### config.mk
export PLATFORM = ihp-sg13g2
export DESIGN_NAME = fetch_unit
export DESIGN_NICKNAME = d
export VERILOG_FILES = /design/src/rtl/fetch_pkg.sv /design/src/rtl/fetch_fifo.sv /design/src/rtl/fetch_unit.sv
export SDC_FILE = /design/constraint.sdc
export NUM_CORES = 1
export LEC_CHECK = 0
export BUFFER_PORTS_ARGS = -buffer_cell sg13g2_buf_2
export CAP_MARGIN = 30
export CELL_PAD_IN_SITES_DETAIL_PLACEMENT = 1
export CELL_PAD_IN_SITES_GLOBAL_PLACEMENT = 1
export CORE_MARGIN = 35
export CORE_UTILIZATION = 35
export DETAILED_ROUTE_END_ITERATION = 10
export PLACE_DENSITY = 0.69
export SLEW_MARGIN = 20
export SYNTH_ARGS = -nofsm -noshare
export SYNTH_HDL_FRONTEND = slang
export SYNTH_SLANG_ARGS = --single-unit
### constraint.sdc
create_clock -name clk -period 2.86 [get_ports clk]
set_clock_uncertainty 0.2 [all_clocks]
set_input_delay 0.572 -clock clk [delete_from_list [all_inputs] [get_ports clk]]
set_output_delay 0.572 -clock clk [all_outputs]
set_load 0.01 [all_outputs]
### src/rtl/fetch_pkg.sv
// Shared types and constants for the instruction-fetch front end.
// The optional FETCH_PERF_EN build adds perf counters to fetch_unit.
package fetch_pkg;

  localparam int INSTR_W = 32;
  localparam int PC_STEP = 4;

  typedef enum logic {
    RUN   = 1'b0,
    DRAIN = 1'b1
  } fetch_state_t;

  // Default entry layout for a 32-bit PC; fetch_unit builds its own for other XLEN.
  typedef struct packed {
    logic [31:0]        pc;
    logic [INSTR_W-1:0] instr;
  } fetch_entry_t;

  function automatic logic [31:0] sat_inc32(input logic [31:0] v);
    return (v == 32'hFFFF_FFFF) ? v : v + 32'd1;
  endfunction

endpackage

### src/rtl/fetch_fifo.sv
// Synchronous prefetch FIFO with flush and occupancy output.
// DEPTH must be a power of two so the pointers wrap naturally.
module fetch_fifo
  import fetch_pkg::*;
#(
  parameter int  DEPTH   = 4,
  parameter type entry_t = fetch_entry_t
) (
  input  logic                       clk,
  input  logic                       rst_n,
  input  logic                       flush_i,
  input  logic                       push_i,
  input  entry_t                     wdata_i,
  input  logic                       pop_i,
  output entry_t                     rdata_o,
  output logic                       empty_o,
  output logic [$clog2(DEPTH+1)-1:0] count_o
);

  localparam int AW = $clog2(DEPTH);
  localparam int CW = $clog2(DEPTH + 1);

  logic [AW-1:0] wr_ptr_q;
  logic [AW-1:0] rd_ptr_q;
  logic [CW-1:0] count_q;
  entry_t        mem_q [DEPTH];
  logic          do_push;
  logic          do_pop;

  // Pops on an empty FIFO are ignored; a push into a full FIFO only lands if a pop frees a slot.
  assign do_pop  = pop_i && (count_q != '0);
  assign do_push = push_i && ((count_q != CW'(DEPTH)) || do_pop);

  always_ff @(posedge clk or negedge rst_n) begin
    if (!rst_n) begin
      wr_ptr_q <= '0;
      rd_ptr_q <= '0;
      count_q  <= '0;
    end else if (flush_i) begin
      wr_ptr_q <= '0;
      rd_ptr_q <= '0;
      count_q  <= '0;
    end else begin
      if (do_push) wr_ptr_q <= wr_ptr_q + AW'(1);
      if (do_pop)  rd_ptr_q <= rd_ptr_q + AW'(1);
      case ({do_push, do_pop})
        2'b10:   count_q <= count_q + CW'(1);
        2'b01:   count_q <= count_q - CW'(1);
        default: count_q <= count_q;
      endcase
    end
  end

  always_ff @(posedge clk) begin
    if (do_push && !flush_i) mem_q[wr_ptr_q] <= wdata_i;
  end

  assign rdata_o = mem_q[rd_ptr_q];
  assign empty_o = (count_q == '0);
  assign count_o = count_q;

endmodule

### src/rtl/fetch_unit.sv
// Instruction-fetch front end: sequential PC generator, credit-limited memory requests,
// prefetch FIFO toward decode, redirect flush with stale-response drain. FETCH_PERF_EN adds perf counters.
module fetch_unit
  import fetch_pkg::*;
#(
  parameter int               XLEN     = 32,
  parameter int               DEPTH    = 4,
  parameter logic [XLEN-1:0]  RESET_PC = '0
) (
  input  logic               clk,
  input  logic               rst,
  output logic               imem_req_valid,
  input  logic               imem_req_ready,
  output logic [XLEN-1:0]    imem_req_addr,
  input  logic               imem_rsp_valid,
  input  logic [INSTR_W-1:0] imem_rsp_data,
  input  logic               redirect_valid,
  input  logic [XLEN-1:0]    redirect_pc,
  output logic               instr_valid,
  input  logic               instr_ready,
  output logic [INSTR_W-1:0] instr,
  output logic [XLEN-1:0]    instr_pc
`ifdef FETCH_PERF_EN
  ,
  output logic [31:0]        perf_fetch_cnt,
  output logic [31:0]        perf_flush_cnt
`endif
);

  localparam int CW = $clog2(DEPTH + 1);

  typedef struct packed {
    logic [XLEN-1:0]    pc;
    logic [INSTR_W-1:0] instr;
  } entry_t;

  // Handshake: a request transfers on a cycle where imem_req_valid && imem_req_ready;
  // imem_req_addr holds while valid is high and ready is low. Decode takes the head on
  // instr_valid && instr_ready. Responses carry no ready and arrive in request order.

  fetch_state_t    state_q, state_d;
  logic [XLEN-1:0] fetch_pc_q, fetch_pc_d;
  logic [XLEN-1:0] rsp_pc_q, rsp_pc_d;
  logic [CW-1:0]   outstanding_q, outstanding_d;
  logic [CW-1:0]   drop_cnt_q, drop_cnt_d;

  logic [CW-1:0]   fifo_count;
  logic            fifo_empty;
  logic            fifo_push;
  logic            fifo_pop;
  entry_t          fifo_wdata;
  entry_t          fifo_rdata;
  logic            credit_ok;
  logic            req_fire;

  // Buffered plus in-flight entries never exceed DEPTH, so the FIFO cannot overflow.
  assign credit_ok = ({1'b0, fifo_count} + {1'b0, outstanding_q}) < (CW+1)'(DEPTH);

  always_ff @(posedge clk or negedge rst) begin
    if (!rst) state_q <= RUN;
    else      state_q <= state_d;
  end

  always_comb begin
    state_d = state_q;
    case (state_q)
      RUN:     if (redirect_valid && (outstanding_d != '0)) state_d = DRAIN;
      DRAIN:   if (drop_cnt_d == '0) state_d = RUN;
      default: state_d = RUN;
    endcase
  end

  always_comb begin
    imem_req_valid = 1'b0;
    fifo_push      = 1'b0;
    case (state_q)
      RUN: begin
        imem_req_valid = rst && !redirect_valid && credit_ok;
        fifo_push      = imem_rsp_valid && !redirect_valid;
      end
      default: begin
        imem_req_valid = 1'b0;
        fifo_push      = 1'b0;
      end
    endcase
  end

  assign req_fire = imem_req_valid && imem_req_ready;

  always_comb begin
    outstanding_d = outstanding_q + {{(CW-1){1'b0}}, req_fire}
                                  - {{(CW-1){1'b0}}, imem_rsp_valid};
    drop_cnt_d = drop_cnt_q;
    // On redirect every response still owed belongs to the abandoned stream.
    if (redirect_valid) begin
      drop_cnt_d = outstanding_d;
    end else if ((state_q == DRAIN) && imem_rsp_valid) begin
      drop_cnt_d = drop_cnt_q - CW'(1);
    end

    fetch_pc_d = fetch_pc_q;
    if (redirect_valid)  fetch_pc_d = redirect_pc;
    else if (req_fire)   fetch_pc_d = fetch_pc_q + XLEN'(PC_STEP);

    rsp_pc_d = rsp_pc_q;
    if (redirect_valid)  rsp_pc_d = redirect_pc;
    else if (fifo_push)  rsp_pc_d = rsp_pc_q + XLEN'(PC_STEP);
  end

  always_ff @(posedge clk or negedge rst) begin
    if (!rst) begin
      fetch_pc_q    <= RESET_PC;
      rsp_pc_q      <= RESET_PC;
      outstanding_q <= '0;
      drop_cnt_q    <= '0;
    end else begin
      fetch_pc_q    <= fetch_pc_d;
      rsp_pc_q      <= rsp_pc_d;
      outstanding_q <= outstanding_d;
      drop_cnt_q    <= drop_cnt_d;
    end
  end

  assign fifo_wdata = '{pc: rsp_pc_q, instr: imem_rsp_data};
  assign fifo_pop   = instr_valid && instr_ready && !redirect_valid;

  fetch_fifo #(
    .DEPTH   (DEPTH),
    .entry_t (entry_t)
  ) u_fifo (
    .clk     (clk),
    .rst_n   (rst),
    .flush_i (redirect_valid),
    .push_i  (fifo_push),
    .wdata_i (fifo_wdata),
    .pop_i   (fifo_pop),
    .rdata_o (fifo_rdata),
    .empty_o (fifo_empty),
    .count_o (fifo_count)
  );

  assign imem_req_addr = fetch_pc_q;
  assign instr_valid   = !fifo_empty;
  assign instr         = fifo_empty ? '0 : fifo_rdata.instr;
  assign instr_pc      = fifo_empty ? '0 : fifo_rdata.pc;

`ifdef FETCH_PERF_EN
  logic [31:0] perf_fetch_q;
  logic [31:0] perf_flush_q;

  always_ff @(posedge clk or negedge rst) begin
    if (!rst) begin
      perf_fetch_q <= '0;
      perf_flush_q <= '0;
    end else begin
      if (fifo_push)      perf_fetch_q <= sat_inc32(perf_fetch_q);
      if (redirect_valid) perf_flush_q <= sat_inc32(perf_flush_q);
    end
  end

  assign perf_fetch_cnt = perf_fetch_q;
  assign perf_flush_cnt = perf_flush_q;
`endif

endmodule
### ihp-sg13g2_excerpts/config.mk
# From ihp-sg13g2/config.mk (excerpt)
# The design's config.mk overrides what is set with ?=.
export DONT_USE_CELLS += \
sg13g2_lgcp_1 \
sg13g2_sighold \
sg13g2_slgcp_1 \
sg13g2_dfrbp_2
export CORE_MARGIN ?= 17.5
export PLACE_DENSITY ?= 0.65
export MIN_ROUTING_LAYER    ?= Metal2
export MAX_ROUTING_LAYER    ?= Metal5
### ihp-sg13g2_excerpts/tech.lef
# From ihp-sg13g2/lef/sg13g2_tech.lef (excerpt)
LAYER Metal2
  TYPE ROUTING ;
  DIRECTION VERTICAL ;
  PITCH 0.48 ;
  WIDTH 0.20 ;
END Metal2
LAYER Metal3
  TYPE ROUTING ;
  DIRECTION HORIZONTAL ;
  PITCH 0.42 ;
  WIDTH 0.20 ;
END Metal3
LAYER Metal4
  TYPE ROUTING ;
  DIRECTION VERTICAL ;
  PITCH 0.48 ;
  WIDTH 0.20 ;
END Metal4
LAYER Metal5
  TYPE ROUTING ;
  DIRECTION HORIZONTAL ;
  PITCH 0.42 ;
  WIDTH 0.20 ;
END Metal5
# From ihp-sg13g2/lef/sg13g2_stdcell.lef (excerpt)
SITE CoreSite
  CLASS CORE ;
  SIZE 0.48 BY 3.78 ;
END CoreSite
### ihp-sg13g2_excerpts/setRC.tcl
# From ihp-sg13g2/setRC.tcl (excerpt)
# kohm/um and pF/um, for estimates until the routed wires are extracted.
set_layer_rc -layer Metal2 -resistance 2.53519E-03 -capacitance 1.69121E-04
set_layer_rc -layer Metal3 -resistance 1.54329E-03 -capacitance 1.82832E-04
set_layer_rc -layer Metal4 -resistance 6.31424E-04 -capacitance 1.66454E-04
set_layer_rc -layer Metal5 -resistance 6.84051E-04 -capacitance 8.57431E-05
set_wire_rc -signal -resistance 2.07259E-03 -capacitance 1.73072E-04
set_wire_rc -clock -resistance 2.48603E-03 -capacitance 1.44812E-04
### ihp-sg13g2_excerpts/cells.lib
/* Excerpt of the cell library that the flow read, with its values unchanged. Cells: for some kinds
   of gate, the type with the most instances after synthesis of the first run. It also covers part
   of the worst setup path after layout of the first run. Delay tables are given for some arcs of
   that path, cut to the rows and columns near its slews and loads. Other cells, attributes and
   tables are omitted. */
/* ihp-sg13g2/lib/sg13g2_stdcell_typ_1p20V_25C.lib */
library (sg13g2_stdcell_typ_1p20V_25C) {
  delay_model : table_lookup;
  capacitive_load_unit (1,pf);
  leakage_power_unit : "1pW";
  time_unit : "1ns";
  voltage_unit : "1V";
  input_threshold_pct_fall : 50;
  input_threshold_pct_rise : 50;
  nom_temperature : 25;
  nom_voltage : 1.2;
  output_threshold_pct_fall : 50;
  output_threshold_pct_rise : 50;
  slew_lower_threshold_pct_fall : 20;
  slew_lower_threshold_pct_rise : 20;
  slew_upper_threshold_pct_fall : 80;
  slew_upper_threshold_pct_rise : 80;
  operating_conditions (sg13g2_stdcell_typ_1p20V_25C) {
    process : 1;
    temperature : 25;
    voltage : 1.2;
  }
  lu_table_template (TIMING_DELAY_7x7ds1) {
    variable_1 : input_net_transition;
    variable_2 : total_output_net_capacitance;
  }
  cell (sg13g2_buf_1) {
    area : 7.2576;
    pin (X) {
      direction : "output";
      function : "A";
      timing () {
        related_pin : "A";
        timing_sense : positive_unate;
        timing_type : combinational;
        cell_rise (TIMING_DELAY_7x7ds1) {
          index_1 ("0.0186, 0.0966");
          index_2 ("0.001, 0.0234, 0.039, 0.0648");
          values ( \
            "0.0497009, 0.115315, 0.158891, 0.230819", \
            "0.0829743, 0.149228, 0.192875, 0.26469" \
          );
        }
      }
    }
    pin (A) {
      direction : "input";
      capacitance : 0.00226339;
      rise_capacitance : 0.00229273;
      fall_capacitance : 0.00223405;
    }
  }
  cell (sg13g2_buf_2) {
    area : 9.072;
    pin (X) {
      direction : "output";
      function : "A";
      timing () {
        related_pin : "A";
        timing_sense : positive_unate;
        timing_type : combinational;
        cell_rise (TIMING_DELAY_7x7ds1) {
          index_1 ("0.0186, 0.0966");
          index_2 ("0.001, 0.0468, 0.078");
          values ( \
            "0.0560683, 0.126202, 0.169967", \
            "0.0935084, 0.164723, 0.20844" \
          );
        }
        cell_fall (TIMING_DELAY_7x7ds1) {
          index_1 ("0.0186, 0.0966");
          index_2 ("0.001, 0.0468");
          values ( \
            "0.0610477, 0.122568", \
            "0.0973287, 0.160149" \
          );
        }
      }
    }
    pin (A) {
      direction : "input";
      capacitance : 0.00261926;
      rise_capacitance : 0.002663;
      fall_capacitance : 0.00257552;
    }
  }
  cell (sg13g2_buf_8) {
    area : 23.5872;
    pin (X) {
      direction : "output";
      function : "A";
      timing () {
        related_pin : "A";
        timing_sense : positive_unate;
        timing_type : combinational;
        cell_rise (TIMING_DELAY_7x7ds1) {
          index_1 ("0.3294, 0.6408, 1.263");
          index_2 ("0.001, 0.1872");
          values ( \
            "0.153844, 0.234287", \
            "0.202884, 0.292883", \
            "0.269509, 0.377137" \
          );
        }
      }
    }
    pin (A) {
      direction : "input";
      capacitance : 0.00856578;
      rise_capacitance : 0.00870885;
      fall_capacitance : 0.00842272;
    }
  }
  cell (sg13g2_dfrbpq_1) {
    area : 48.9888;
    cell_leakage_power : 510.516;
    pin (Q) {
      direction : "output";
      function : "IQ";
      timing () {
        related_pin : "CLK";
        timing_sense : non_unate;
        timing_type : rising_edge;
        cell_fall (TIMING_DELAY_7x7ds1) {
          index_1 ("0.0186, 0.0966");
          index_2 ("0.0234, 0.039");
          values ( \
            "0.209118, 0.243731", \
            "0.246853, 0.281603" \
          );
        }
      }
    }
    pin (CLK) {
      direction : "input";
      capacitance : 0.00276968;
      rise_capacitance : 0.00296935;
      fall_capacitance : 0.00253673;
    }
    pin (D) {
      direction : "input";
      capacitance : 0.00141962;
      rise_capacitance : 0.00140953;
      fall_capacitance : 0.00142972;
    }
    pin (RESET_B) {
      direction : "input";
      capacitance : 0.00508666;
      rise_capacitance : 0.00509659;
      fall_capacitance : 0.00507838;
    }
    ff (IQ,IQN) {
      clear : "RESET_B'";
      clocked_on : "CLK";
      next_state : "D";
    }
  }
  cell (sg13g2_mux2_1) {
    area : 18.144;
    cell_leakage_power : 246.339;
    pin (X) {
      direction : "output";
      function : "(!S*A0)+(S*A1)";
    }
    pin (A0) {
      direction : "input";
      capacitance : 0.00278055;
      rise_capacitance : 0.00282301;
      fall_capacitance : 0.00273808;
    }
    pin (A1) {
      direction : "input";
      capacitance : 0.00288461;
      rise_capacitance : 0.0029269;
      fall_capacitance : 0.00284232;
    }
    pin (S) {
      direction : "input";
      capacitance : 0.00505031;
      rise_capacitance : 0.00509659;
      fall_capacitance : 0.00500403;
    }
  }
  cell (sg13g2_nor2b_1) {
    area : 9.072;
    cell_leakage_power : 130.258;
    pin (Y) {
      direction : "output";
      function : "!(A+!B_N)";
      timing () {
        related_pin : "A";
        timing_sense : negative_unate;
        timing_type : combinational;
        cell_fall (TIMING_DELAY_7x7ds1) {
          index_1 ("0.0186, 0.0966, 0.174, 0.3294");
          index_2 ("0.001, 0.0234");
          values ( \
            "0.0218649, 0.0737125", \
            "0.0430792, 0.119788", \
            "0.0544813, 0.15415", \
            "0.0687593, 0.205549" \
          );
        }
      }
    }
    pin (A) {
      direction : "input";
      capacitance : 0.00292348;
      rise_capacitance : 0.00299738;
      fall_capacitance : 0.00284958;
    }
    pin (B_N) {
      direction : "input";
      capacitance : 0.00226593;
      rise_capacitance : 0.00229613;
      fall_capacitance : 0.00223574;
    }
  }
  cell (sg13g2_nor3_1) {
    area : 9.072;
    pin (Y) {
      direction : "output";
      function : "!(A+B+C)";
      timing () {
        related_pin : "A";
        timing_sense : negative_unate;
        timing_type : combinational;
        cell_rise (TIMING_DELAY_7x7ds1) {
          index_1 ("0.0966, 0.174");
          index_2 ("0.039, 0.0648");
          values ( \
            "0.439952, 0.666129", \
            "0.461865, 0.68812" \
          );
        }
      }
    }
    pin (A) {
      direction : "input";
      capacitance : 0.00301098;
      rise_capacitance : 0.00297013;
      fall_capacitance : 0.00305182;
    }
    pin (B) {
      direction : "input";
      capacitance : 0.00302226;
      rise_capacitance : 0.00301265;
      fall_capacitance : 0.00303188;
    }
    pin (C) {
      direction : "input";
      capacitance : 0.00289876;
      rise_capacitance : 0.00297618;
      fall_capacitance : 0.00282134;
    }
  }
}
[Use of the excerpt's cells after synthesis of the first run]
Cells by type
  dfrbpq_1: number 332, area 16264.3 sq um
  mux2_1: number 272, area 4935.2 sq um
  nor2b_1: number 78, area 707.6 sq um
  buf_1: number 62, area 450.0 sq um
  buf_2: number 45, area 408.2 sq um
  nor3_1: number 13, area 117.9 sq um
  buf_8: number 12, area 283.0 sq um
  types not in the excerpt (27): number 443, area 6230.2 sq um
  all cells: number 1257, area 29396.5 sq um

[Worst setup path after layout of the first run, arc by arc]
Loads are pin plus wire capacitance. Wire resistance can move a delay away from a plain table lookup.
Launch
  kind: reg2out
  clock arrival at the launching flip-flop: 0.2821 ns
Arc by arc
  dfrbpq_1: arc CLK -> Q, edge in and out rise -> fall, input wire delay 0.0000 ns, slew at the input 0.0257 ns, output load 0.0358 pF, cell delay 0.2395 ns
  nor3_1: arc A -> Y, edge in and out fall -> rise, input wire delay 0.0005 ns, slew at the input 0.1148 ns, output load 0.0494 pF, cell delay 0.5354 ns
  buf_8: arc A -> X, edge in and out rise -> rise, input wire delay 0.0014 ns, slew at the input 0.6311 ns, output load 0.0511 pF, cell delay 0.2246 ns
  buf_2: arc A -> X, edge in and out rise -> rise, input wire delay 0.0034 ns, slew at the input 0.0604 ns, output load 0.0298 pF, cell delay 0.1203 ns
  buf_1: arc A -> X, edge in and out rise -> rise, input wire delay 0.0006 ns, slew at the input 0.0705 ns, output load 0.0310 pF, cell delay 0.1590 ns
  nor2b_1: arc A -> Y, edge in and out rise -> fall, input wire delay 0.0003 ns, slew at the input 0.1322 ns, output load 0.0048 pF, cell delay 0.0632 ns
  buf_2: arc A -> X, edge in and out fall -> fall, input wire delay 0.0001 ns, slew at the input 0.0419 ns, output load 0.0177 pF, cell delay 0.0943 ns
At the end point
  arrival: 1.7250 ns
  required time: 2.0880 ns
  path slack: 0.3630 ns

==> flow_summary_export.csv, run 1 <==
group,metric,value,unit
worst_setup_path,cp_slowest_cell,"nor3_1",
yosys,ys_top_cells_by_count,"dfrbpq_1 (332), mux2_1 (272), nor2b_1 (78)",
floorplanning,die_y,360,um
place,dpl_cell_area,32600,um2
clocking,numCtsBuffers,51,
final_layout,post-route-util,42.9,%
final_layout,drive_gt1_share,14.6,%
worst_setup_path,ff2ff_setup_slack,800,ps
route,wl,62400,um
yosys,ys_seq_area_share,55.3,%
worst_setup_path,crit_path_max_fanout,8,
route,dr_wl_metal4,433,um
floorplanning,io_pins,168,
worst_setup_path,crit_arrival,1730,ps
clocking,post-cts-setup-buffers,0,
route,dr.first_iter.drc_count,405,
worst_setup_path,crit_buf_inv,4,
sta,rsz0062_at_grt,"false",
yosys,yosys-top-cells-area,"dfrbpq_1 (55%), mux2_1 (17%), mux4_1 (8.3%)",
worst_setup_path,cp_data_required_time,2090,ps
clocking,cts-resized-gates,0,
floorplanning,rows,75,
final_layout,syn2layout_area_growth,19.7,%
floorplanning,die_w,360,um
job,cap_viol_max_count,0,
floorplanning,core_area,82100,um2
route,drc,0,
clocking,clock_latency,280,ps
yosys,ys_ff_latch,332,
global_routing,antenna_found_initial,0,
global_routing,grt.overflow.total,0,
clocking,htree_levels,3,
clocking,cts_tree,"done",
place,place_hpwl,48600,um
global_routing,grt.total_usage,6.23,%
yosys,synth_flop_cell,"dfrbpq_1",
global_routing,grt_pass1_wl,93100,um
route,drtPass1Iterations,4,
worst_setup_path,end_kind,"output pin",
route,drt-metal2-wl,29000,um
worst_setup_path,crit-reg2reg-capture,"u_fifo.mem_q[3][1]$_DFFE_PP_",
final_layout,fin_area,35200,um2
route,route.metal3.wl,32900,um
power_and_ir_drop,combPwrFrac,11.8,%
power_and_ir_drop,vdd_drop_max,0.00559,V
place,port-buffer-count,167,
worst_hold_path,hp-class,"register to register",
route,num_vias,10500,
sta,fmax,400,MHz
sta,setup_viol,0,
yosys,synth-warning-count,1,
worst_setup_path,crit_path_max_incr_delay,540,ps
sta,layout_min_cycle_time,2500,ps
clocking,cts.sinks,332,
run_status,status,"finished, final reports clean",
clocking,cts_root_buf,"buf_16",
power_and_ir_drop,pwr-share-clk,32.0,%
yosys,synth_cell_type_count,34,
power_and_ir_drop,power.density,389,nW/um2
sta,slew_headroom,74.8,%
route,routedWlPerCell,35.8,um
floorplanning,die-area,129000,um2
place,gp_congestion,0.543,
yosys,syn_area_per_cell,23.4,um2
worst_hold_path,min-delay-start,"u_fifo.mem_q[3][59]$_DFFE_PP_",
worst_setup_path,crit_chain,"nor3_1 > buf_8 > buf_2 > buf_1 > nor2b_1 > buf_2",
global_routing,first_global_vias,12100,
yosys,syn_inst,1257,
worst_hold_path,hold_depth,2,
worst_setup_path,rr_startpoint,"u_fifo.count_o[0]$_DFFE_PN0P_",
sta,worstMarginPinSlew,631,ps
yosys,yosysMostFrequentCell,"dfrbpq_1",
sta,fin_hold_ws,83.3,ps
sta,drv_slew,0,
sta,fanout_violations,0,
route,viasPerCell,6.02,
worst_setup_path,worstRegToRegCells,7,
worst_hold_path,min_to,"u_fifo.mem_q[3][59]$_DFFE_PP_",
worst_setup_path,worstSetupPathType,"register to output pin",
sta,min_period_over_period,87.3,%
yosys,yosys.area.top_type,"dfrbpq_1",
worst_setup_path,cpLargestDelayFamily,"simple AND/OR/NAND/NOR gates",
floorplanning,tap_cells,0,
clocking,clk_pin_slew,30,ps
floorplanning,initial_utilization,35.8,%
power_and_ir_drop,intPower,11.3,mW
clocking,hold_buffers,0,
yosys,synth_top_area_share,55.3,%
power_and_ir_drop,p_sw,2.38,mW
final_layout,nets,1807,
worst_setup_path,crit_top_cell,"buf_2",
clocking,cts_buffer_depth,3,
power_and_ir_drop,p_sw_share,17.4,%
power_and_ir_drop,power_leakage,3020,nW
sta,fin_tns_setup,0,ps
worst_setup_path,startpoint_type,"register",
route,highest_layer,"Metal4",
final_layout,num_antenna_cells,0,
yosys,syn_area,29400,um2
power_and_ir_drop,seqPwrFrac,56.2,%
sta,hold_viol_final,0,
route,postRouteAntennaNets,0,
global_routing,grt_start_max_net_pins,9,
==> metal layers <==
metal	up-vias	track usage [%]
Metal3	86	11.8
Metal4	0	0
Metal5	-	0
Metal1	5532	-
Metal2	4874	13.2
==> worst max-delay path by stage <==
| stage | depth (start not counted) | endpoint | from |
|---|---|---|---|
| 3_5_place_dp | 8 | u_fifo.mem_q[3][1]$_DFFE_PP_ | redirect_valid |
| 5_1_grt | 6 | instr[20] | u_fifo.count_o[2]$_DFFE_PN0P_ |
| 3_3_place_gp | 5 | instr_pc[17] | u_fifo.count_o[2]$_DFFE_PN0P_ |
| 4_1_cts | 6 | instr[17] | u_fifo.count_o[2]$_DFFE_PN0P_ |
| 6_report | 6 | instr[20] | u_fifo.count_o[2]$_DFFE_PN0P_ |
| 2_1_floorplan | 9 | u_fifo.mem_q[0][58]$_DFFE_PP_ | redirect_valid |
==> logic make-up (layout without fill, tap and decap cells) <==
kind of cell	count (synthesis)	count (layout)	synth area share [%]
buffers and inverters	148	378	4.60
multiplexers	336	336	25.1
AND/OR/NAND/NOR	323	323	10.4
XOR/XNOR	39	39	1.93
flip-flops	332	332	55.3
other	1	256	0.0247
AO/OA/AOI/OAI	78	78	2.62
==> cells in the final DEF (no fill, tap or decap), drive strengths merged, types with 5 or more instances in the layout <==
master / instances
or2: 10
tiehi: 256
nand2: 59
nor3: 15
a21oi: 14
nor2: 28
a22oi: 12
nor2b: 78
nand2b: 7
nand3b: 7
o21ai: 43
dfrbpq: 332
a221oi: 5
and3: 8
and4: 11
mux2: 272
inv: 24
and2: 8
nand4: 33
buf: 354
xnor2: 16
or4: 8
mux4: 64
xor2: 23
nand3: 40
nor4: 7
==> power by group through the flow <==
stage          combinational (mW)  clock (mW)  sequential (mW)
5_1_grt                      1.76        4.60             7.77
6_report                     1.62        4.38             7.70
3_5_place_dp                 1.62           0             7.75
4_1_cts                      1.63        4.42             7.71
2_1_floorplan                1.33           0             7.57
3_3_place_gp                 1.59           0             7.73
==> stage by stage <==
stage / power (mW) / setup WS (ps) / std cells
detailed placement: 9.37 / 524 / 1684
finish: 13.7 / 363 / 1742
global route: 14.1 / 84.3 / 1742
CTS: 13.8 / 202 / 1742
floorplan: 8.89 / 993 / 1512
global placement: 9.31 / 531 / 1684
==> area by class of cell <==
| class | count | area, um2 |
|---|---|---|
| fillers | 5214 | 46900 |
| multi-input cells | 776 | 11800 |
| repair buffers | 297 | 2570 |
| clock buffers | 57 | 2590 |
| inverters | 23 | 125 |
| flip-flops and latches | 332 | 16300 |
| clock inverters | 1 | 10.9 |
| tie cells | 256 | 1860 |
==> worst reg2reg max path: cells and delay by family (launching register included) <==
| kind | cells | stage delay, ps |
|---|---|---|
| buffers and inverters | 3 | 640 |
| multiplexers | 1 | 230 |
| AND/OR/NAND/NOR | 3 | 630 |
| flip-flops | 1 | 240 |
==> registers in the layout (all words and copies together), names as in the netlist <==
name	flops
drop_cnt_q	3
imem_req_addr	31
outstanding_q	3
rsp_pc_q	31
state_q	1
u_fifo.count_o	3
u_fifo.mem_q	256
u_fifo.rd_ptr_q	2
u_fifo.wr_ptr_q	2
No activity file was read; power rests on OpenSTA's default activity.
==> run 2, diff against run 1 <==
ABC_CLOCK_PERIOD_IN_PS = 2860   (was unset)
MAX_ROUTING_LAYER = Metal4   (was unset)
==> run 2 against run 1 <==
Effect of this change:
- utilization unchanged
- worst setup slack worse by 12 ps
- final cell count did not move
- critical path depth unchanged
- largest cell class unchanged
- total power about the same
- highest routed layer unchanged
- sequential share of layout area did not move
- clock power about the same
- first-iteration DRC count decreased by 4.7%
- sequential cell count unchanged
==> flow_summary_export.csv, run 2 (same netlist as run 1, synthesis figures left out) <==
group,metric,value,unit
power_and_ir_drop,combPwrFrac,11.8,%
worst_setup_path,startpoint_type,"register",
worst_setup_path,end_kind,"output pin",
clocking,clock_latency,280,ps
worst_setup_path,crit_path_max_fanout,8,
floorplanning,die_y,360,um
clocking,cts_tree,"done",
clocking,numCtsBuffers,51,
worst_setup_path,crit_path_max_incr_delay,540,ps
global_routing,grt.total_usage,8.60,%
clocking,htree_levels,3,
route,drc,0,
route,drtPass1Iterations,4,
worst_setup_path,cpLargestDelayFamily,"buffers and inverters",
route,postRouteAntennaNets,0,
worst_hold_path,hold_depth,2,
power_and_ir_drop,power.density,389,nW/um2
final_layout,syn2layout_area_growth,19.7,%
sta,min_period_over_period,87.7,%
worst_hold_path,hp-class,"register to register",
global_routing,grt_start_max_net_pins,9,
final_layout,nets,1807,
worst_setup_path,crit-reg2reg-capture,"u_fifo.mem_q[3][1]$_DFFE_PP_",
final_layout,num_antenna_cells,0,
clocking,cts_buffer_depth,3,
sta,setup_viol,0,
clocking,clk_pin_slew,30,ps
sta,fin_hold_ws,81.9,ps
place,port-buffer-count,167,
clocking,post-cts-setup-buffers,0,
worst_setup_path,worstRegToRegCells,7,
worst_setup_path,cp_data_required_time,2090,ps
floorplanning,tap_cells,0,
worst_setup_path,crit_arrival,1740,ps
final_layout,regMostFlops,"u_fifo.mem_q",
sta,fin_tns_setup,0,ps
place,place_hpwl,48600,um
final_layout,final_common_cell,"dfrbpq_1",
floorplanning,die-area,129000,um2
clocking,cts.sinks,332,
floorplanning,rows,75,
final_layout,largest_reg_flops,256,
worst_setup_path,worstSetupPathType,"register to output pin",
final_layout,layout.area.seq,16300,um2
final_layout,nFillCells,5214,
worst_setup_path,crit_top_cell,"buf_2",
floorplanning,core_area,82100,um2
sta,fanout_violations,0,
sta,slew_headroom,74.6,%
power_and_ir_drop,p_sw,2.37,mW
sta,worstMarginPinSlew,636,ps
power_and_ir_drop,vdd_drop_max,0.00558,V
floorplanning,io_pins,168,
route,dr.first_iter.drc_count,386,
final_layout,multi_input_area,11800,um2
route,routedWlPerCell,35.8,um
run_status,status,"finished, final reports clean",
global_routing,first_global_vias,12100,
power_and_ir_drop,pwr-share-clk,32.0,%
worst_setup_path,crit_buf_inv,4,
worst_setup_path,rr_startpoint,"u_fifo.count_o[0]$_DFFE_PN0P_",
global_routing,grt.overflow.total,0,
final_layout,most-common-layout-cells,"dfrbpq_1 (332), mux2_1 (272), tiehi (256)",
worst_hold_path,min-delay-start,"u_fifo.mem_q[3][59]$_DFFE_PP_",
power_and_ir_drop,p_sw_share,17.3,%
clocking,cts-resized-gates,0,
power_and_ir_drop,seqPwrFrac,56.2,%
sta,drv_slew,0,
sta,hold_viol_final,0,
final_layout,drive_gt1_share,14.6,%
clocking,hold_buffers,0,
floorplanning,die_w,360,um
power_and_ir_drop,intPower,11.3,mW
clocking,cts_root_buf,"buf_16",
global_routing,antenna_found_initial,0,
global_routing,grt_pass1_wl,93300,um
place,gp_congestion,0.676,
power_and_ir_drop,power_leakage,3020,nW
sta,layout_min_cycle_time,2510,ps
sta,rsz0062_at_grt,"false",
route,viasPerCell,6.04,
worst_setup_path,cp_slowest_cell,"nor3_1",
route,wl,62300,um
floorplanning,initial_utilization,35.8,%
route,num_vias,10500,
worst_hold_path,min_to,"u_fifo.mem_q[3][59]$_DFFE_PP_",
job,cap_viol_max_count,0,
worst_setup_path,ff2ff_setup_slack,770,ps
sta,fmax,399,MHz
worst_setup_path,crit_chain,"nor3_1 > buf_8 > buf_2 > buf_1 > nor2b_1 > buf_2",
-- run 2: worst max path at each step --
stage,cells past startpoint,to,startpoint,slack (ps)
floorplan,9,u_fifo.mem_q[0][58]$_DFFE_PP_,redirect_valid,990
global placement,5,instr_pc[17],u_fifo.count_o[2]$_DFFE_PN0P_,530
detailed placement,8,u_fifo.mem_q[3][1]$_DFFE_PP_,redirect_valid,520
CTS,6,instr[17],u_fifo.count_o[2]$_DFFE_PN0P_,200
global route,6,instr[20],u_fifo.count_o[2]$_DFFE_PN0P_,90
finish,6,instr[17],u_fifo.count_o[2]$_DFFE_PN0P_,350
-- run 2: final cells by class --
type,count,area share (%)
Sequential cell,332,46.2
Multi-Input combinational cell,776,33.5
Clock buffer,57,7.35
Timing Repair Buffer,297,7.32
Tie cell,256,5.28
Inverter,23,0.356
Clock inverter,1,0.0309
-- run 2: per-stage QoR --
step	cell area [um2]	total power [mW]	cells	setup slack (ps)	utilization, %
finish	35200	13.7	1742	351	42.9
detailed placement	32600	9.37	1684	524	39.7
floorplan	31200	8.89	1512	993	-
CTS	35200	13.8	1742	202	42.9
global placement	32600	9.31	1684	531	39.7
global route	35200	14.1	1742	87.7	42.9
-- run 2: worst min-delay path: cells and delay by family (launching register included) --
family	cells	cell delay [ps]
AOI/OAI and AO/OA	1	40
DFF	1	170
and+or+nand+nor	1	40
-- run 2: metal layers --
layer	GRT usage [%]	routed length, um	vias up
Metal5	-	0	-
Metal4	0	714	0
Metal3	11.8	32800	88
Metal2	13.3	28800	4902
Metal1	-	-	5530
-- run 2: power groups by stage --
stage          clock network (mW)  registers [mW]  logic (mW)
2_1_floorplan                   0            7.57        1.33
3_3_place_gp                    0            7.73        1.59
3_5_place_dp                    0            7.75        1.62
4_1_cts                      4.42            7.71        1.63
5_1_grt                      4.60            7.77        1.76
6_report                     4.37            7.70        1.62
==> run 3, diff against run 2 <==
CORE_ASPECT_RATIO = 1.2   (was unset)
==> run 3 against run 2 <==
Effect of this change:
- die area is 0.13% higher
- wire length is 1.4% lower
- sequential cell count stayed put
- clock power is 0.9% lower
==> flow_summary_export.csv, run 3 (same netlist as run 1, synthesis figures left out) <==
group,metric,value,unit
run_status,status,"finished, final reports clean",
final_layout,post-route-util,42.5,%
worst_setup_path,crit_path_max_fanout,8,
clocking,clk_pin_slew,20,ps
worst_setup_path,cp_data_required_time,2090,ps
final_layout,num_antenna_cells,0,
worst_setup_path,crit-reg2reg-capture,"u_fifo.mem_q[0][57]$_DFFE_PP_",
sta,rsz0062_at_grt,"false",
route,drtPass1Iterations,4,
place,pre_cts_ws,308,ps
clocking,cts-resized-gates,0,
sta,worstMarginPinSlew,517,ps
power_and_ir_drop,vdd_drop_max,0.00642,V
power_and_ir_drop,power_leakage,3080,nW
sta,fin_hold_ws,88.4,ps
worst_hold_path,min-delay-start,"u_fifo.mem_q[3][39]$_DFFE_PP_",
sta,fin_tns_setup,0,ps
clocking,clock_latency,270,ps
route,drc,0,
job,cap_viol_max_count,0,
global_routing,antenna_found_initial,0,
clocking,hold_buffers,0,
worst_setup_path,crit_top_cell,"buf_2",
worst_setup_path,startpoint_type,"register",
sta,fanout_violations,0,
clocking,cts_buffer_depth,3,
sta,setup_viol,0,
floorplanning,die_w,335,um
floorplanning,tap_cells,0,
place,port-buffer-count,167,
route,viasPerCell,6.02,
sta,min_period_over_period,84.4,%
clocking,post-cts-setup-buffers,0,
power_and_ir_drop,power.density,387,nW/um2
sta,slew_headroom,79.4,%
global_routing,grt_start_max_net_pins,9,
floorplanning,rows,83,
worst_setup_path,worstSetupPathType,"register to output pin",
final_layout,drive_gt1_share,14.8,%
final_layout,nets,1810,
worst_setup_path,crit_chain,"buf_8 > buf_2 > mux4_1 > nor2b_1 > buf_2",
floorplanning,die_y,387,um
final_layout,syn2layout_area_growth,19.8,%
clocking,cts.sinks,332,
route,routedWlPerCell,35.2,um
route,postRouteAntennaNets,0,
final_layout,most-common-layout-cells,"dfrbpq_1 (332), mux2_1 (272), tiehi (256)",
global_routing,grt.total_usage,8.39,%
clocking,cts_root_buf,"buf_16",
worst_setup_path,end_kind,"output pin",
floorplanning,initial_utilization,35.4,%
sta,drv_slew,0,
worst_setup_path,rr_startpoint,"state_q$_DFF_PN0_",
worst_hold_path,hp-class,"register to register",
route,wl,61400,um
clocking,cts_tree,"done",
floorplanning,die-area,130000,um2
global_routing,first_global_vias,12000,
global_routing,grt_pass1_wl,91700,um
place,gp_congestion,0.660,
final_layout,final_common_cell,"dfrbpq_1",
worst_hold_path,min_to,"u_fifo.mem_q[3][39]$_DFFE_PP_",
route,num_vias,10500,
final_layout,fin_area,35200,um2
worst_setup_path,worstRegToRegCells,7,
clocking,numCtsBuffers,51,
worst_setup_path,ff2ff_setup_slack,820,ps
worst_hold_path,hold_depth,2,
place,dpl_cell_area,32600,um2
floorplanning,core_area,83000,um2
sta,setup_ws,446,ps
sta,layout_min_cycle_time,2410,ps
clocking,htree_levels,3,
final_layout,regMostFlops,"u_fifo.mem_q",
worst_setup_path,crit_path_max_incr_delay,380,ps
global_routing,grt.overflow.total,0,
final_layout,largest_reg_flops,256,
floorplanning,io_pins,168,
worst_setup_path,crit_arrival,1640,ps
sta,fmax,414,MHz
route,dr.first_iter.drc_count,277,
worst_setup_path,cp_slowest_cell,"dfrbpq_1",
place,place_hpwl,48300,um
sta,hold_viol_final,0,
run 3: critical path, delay by kind of cell (launching register included):
| family | cells | cell delay [ps] |
|---|---|---|
| buffers and inverters | 3 | 530 |
| AND/OR/NAND/NOR | 1 | 100 |
| multiplexers | 1 | 360 |
| flip-flops | 1 | 380 |
run 3: through the flow:
| stage | power (mW) | std cells |
|---|---|---|
| after CTS | 13.7 | 1745 |
| after detailed placement | 9.38 | 1687 |
| after floorplan | 8.89 | 1512 |
| final | 13.6 | 1745 |
| after global routing | 14.1 | 1745 |
| after global placement | 9.33 | 1687 |
run 3: how the worst max path moves through the flow:
stage	start	to	slack, ps	depth (start not counted)
after floorplan	redirect_valid	u_fifo.mem_q[0][58]$_DFFE_PP_	990	9
after global placement	redirect_valid	u_fifo.mem_q[0][58]$_DFFE_PP_	340	9
after detailed placement	redirect_valid	u_fifo.mem_q[0][58]$_DFFE_PP_	310	9
after CTS	u_fifo.count_o[2]$_DFFE_PN0P_	instr_pc[20]	380	6
after global routing	u_fifo.count_o[0]$_DFFE_PN0P_	instr_pc[20]	290	6
final	u_fifo.rd_ptr_q[0]$_DFFE_PN0P_	instr_pc[28]	450	5
run 3: metal layers:
layer   routed length (um)  vias up  track usage, %  share of wire, %
Metal5                   0        -               -                 0
Metal4                 416        0               0              0.68
Metal3               31200       85            11.1                51
Metal2               29800     4855            13.4                49
Metal1                   -     5557               -                 -
run 3: area by class of cell:
type	count	area, um2
multi-input combinational	776	11800
fill	5307	47800
sequential	332	16300
timing repair buffer	300	2610
tie	256	1860
inverter	23	125
clock buffer	57	2590
clock inverter	1	10.9
run 3: report_power, final:
group | internal [mW] | switching (mW)
logic | 1.07 | 0.555
clock network | 2.90 | 1.43
registers | 7.34 | 0.350
total | 11.3 | 2.33
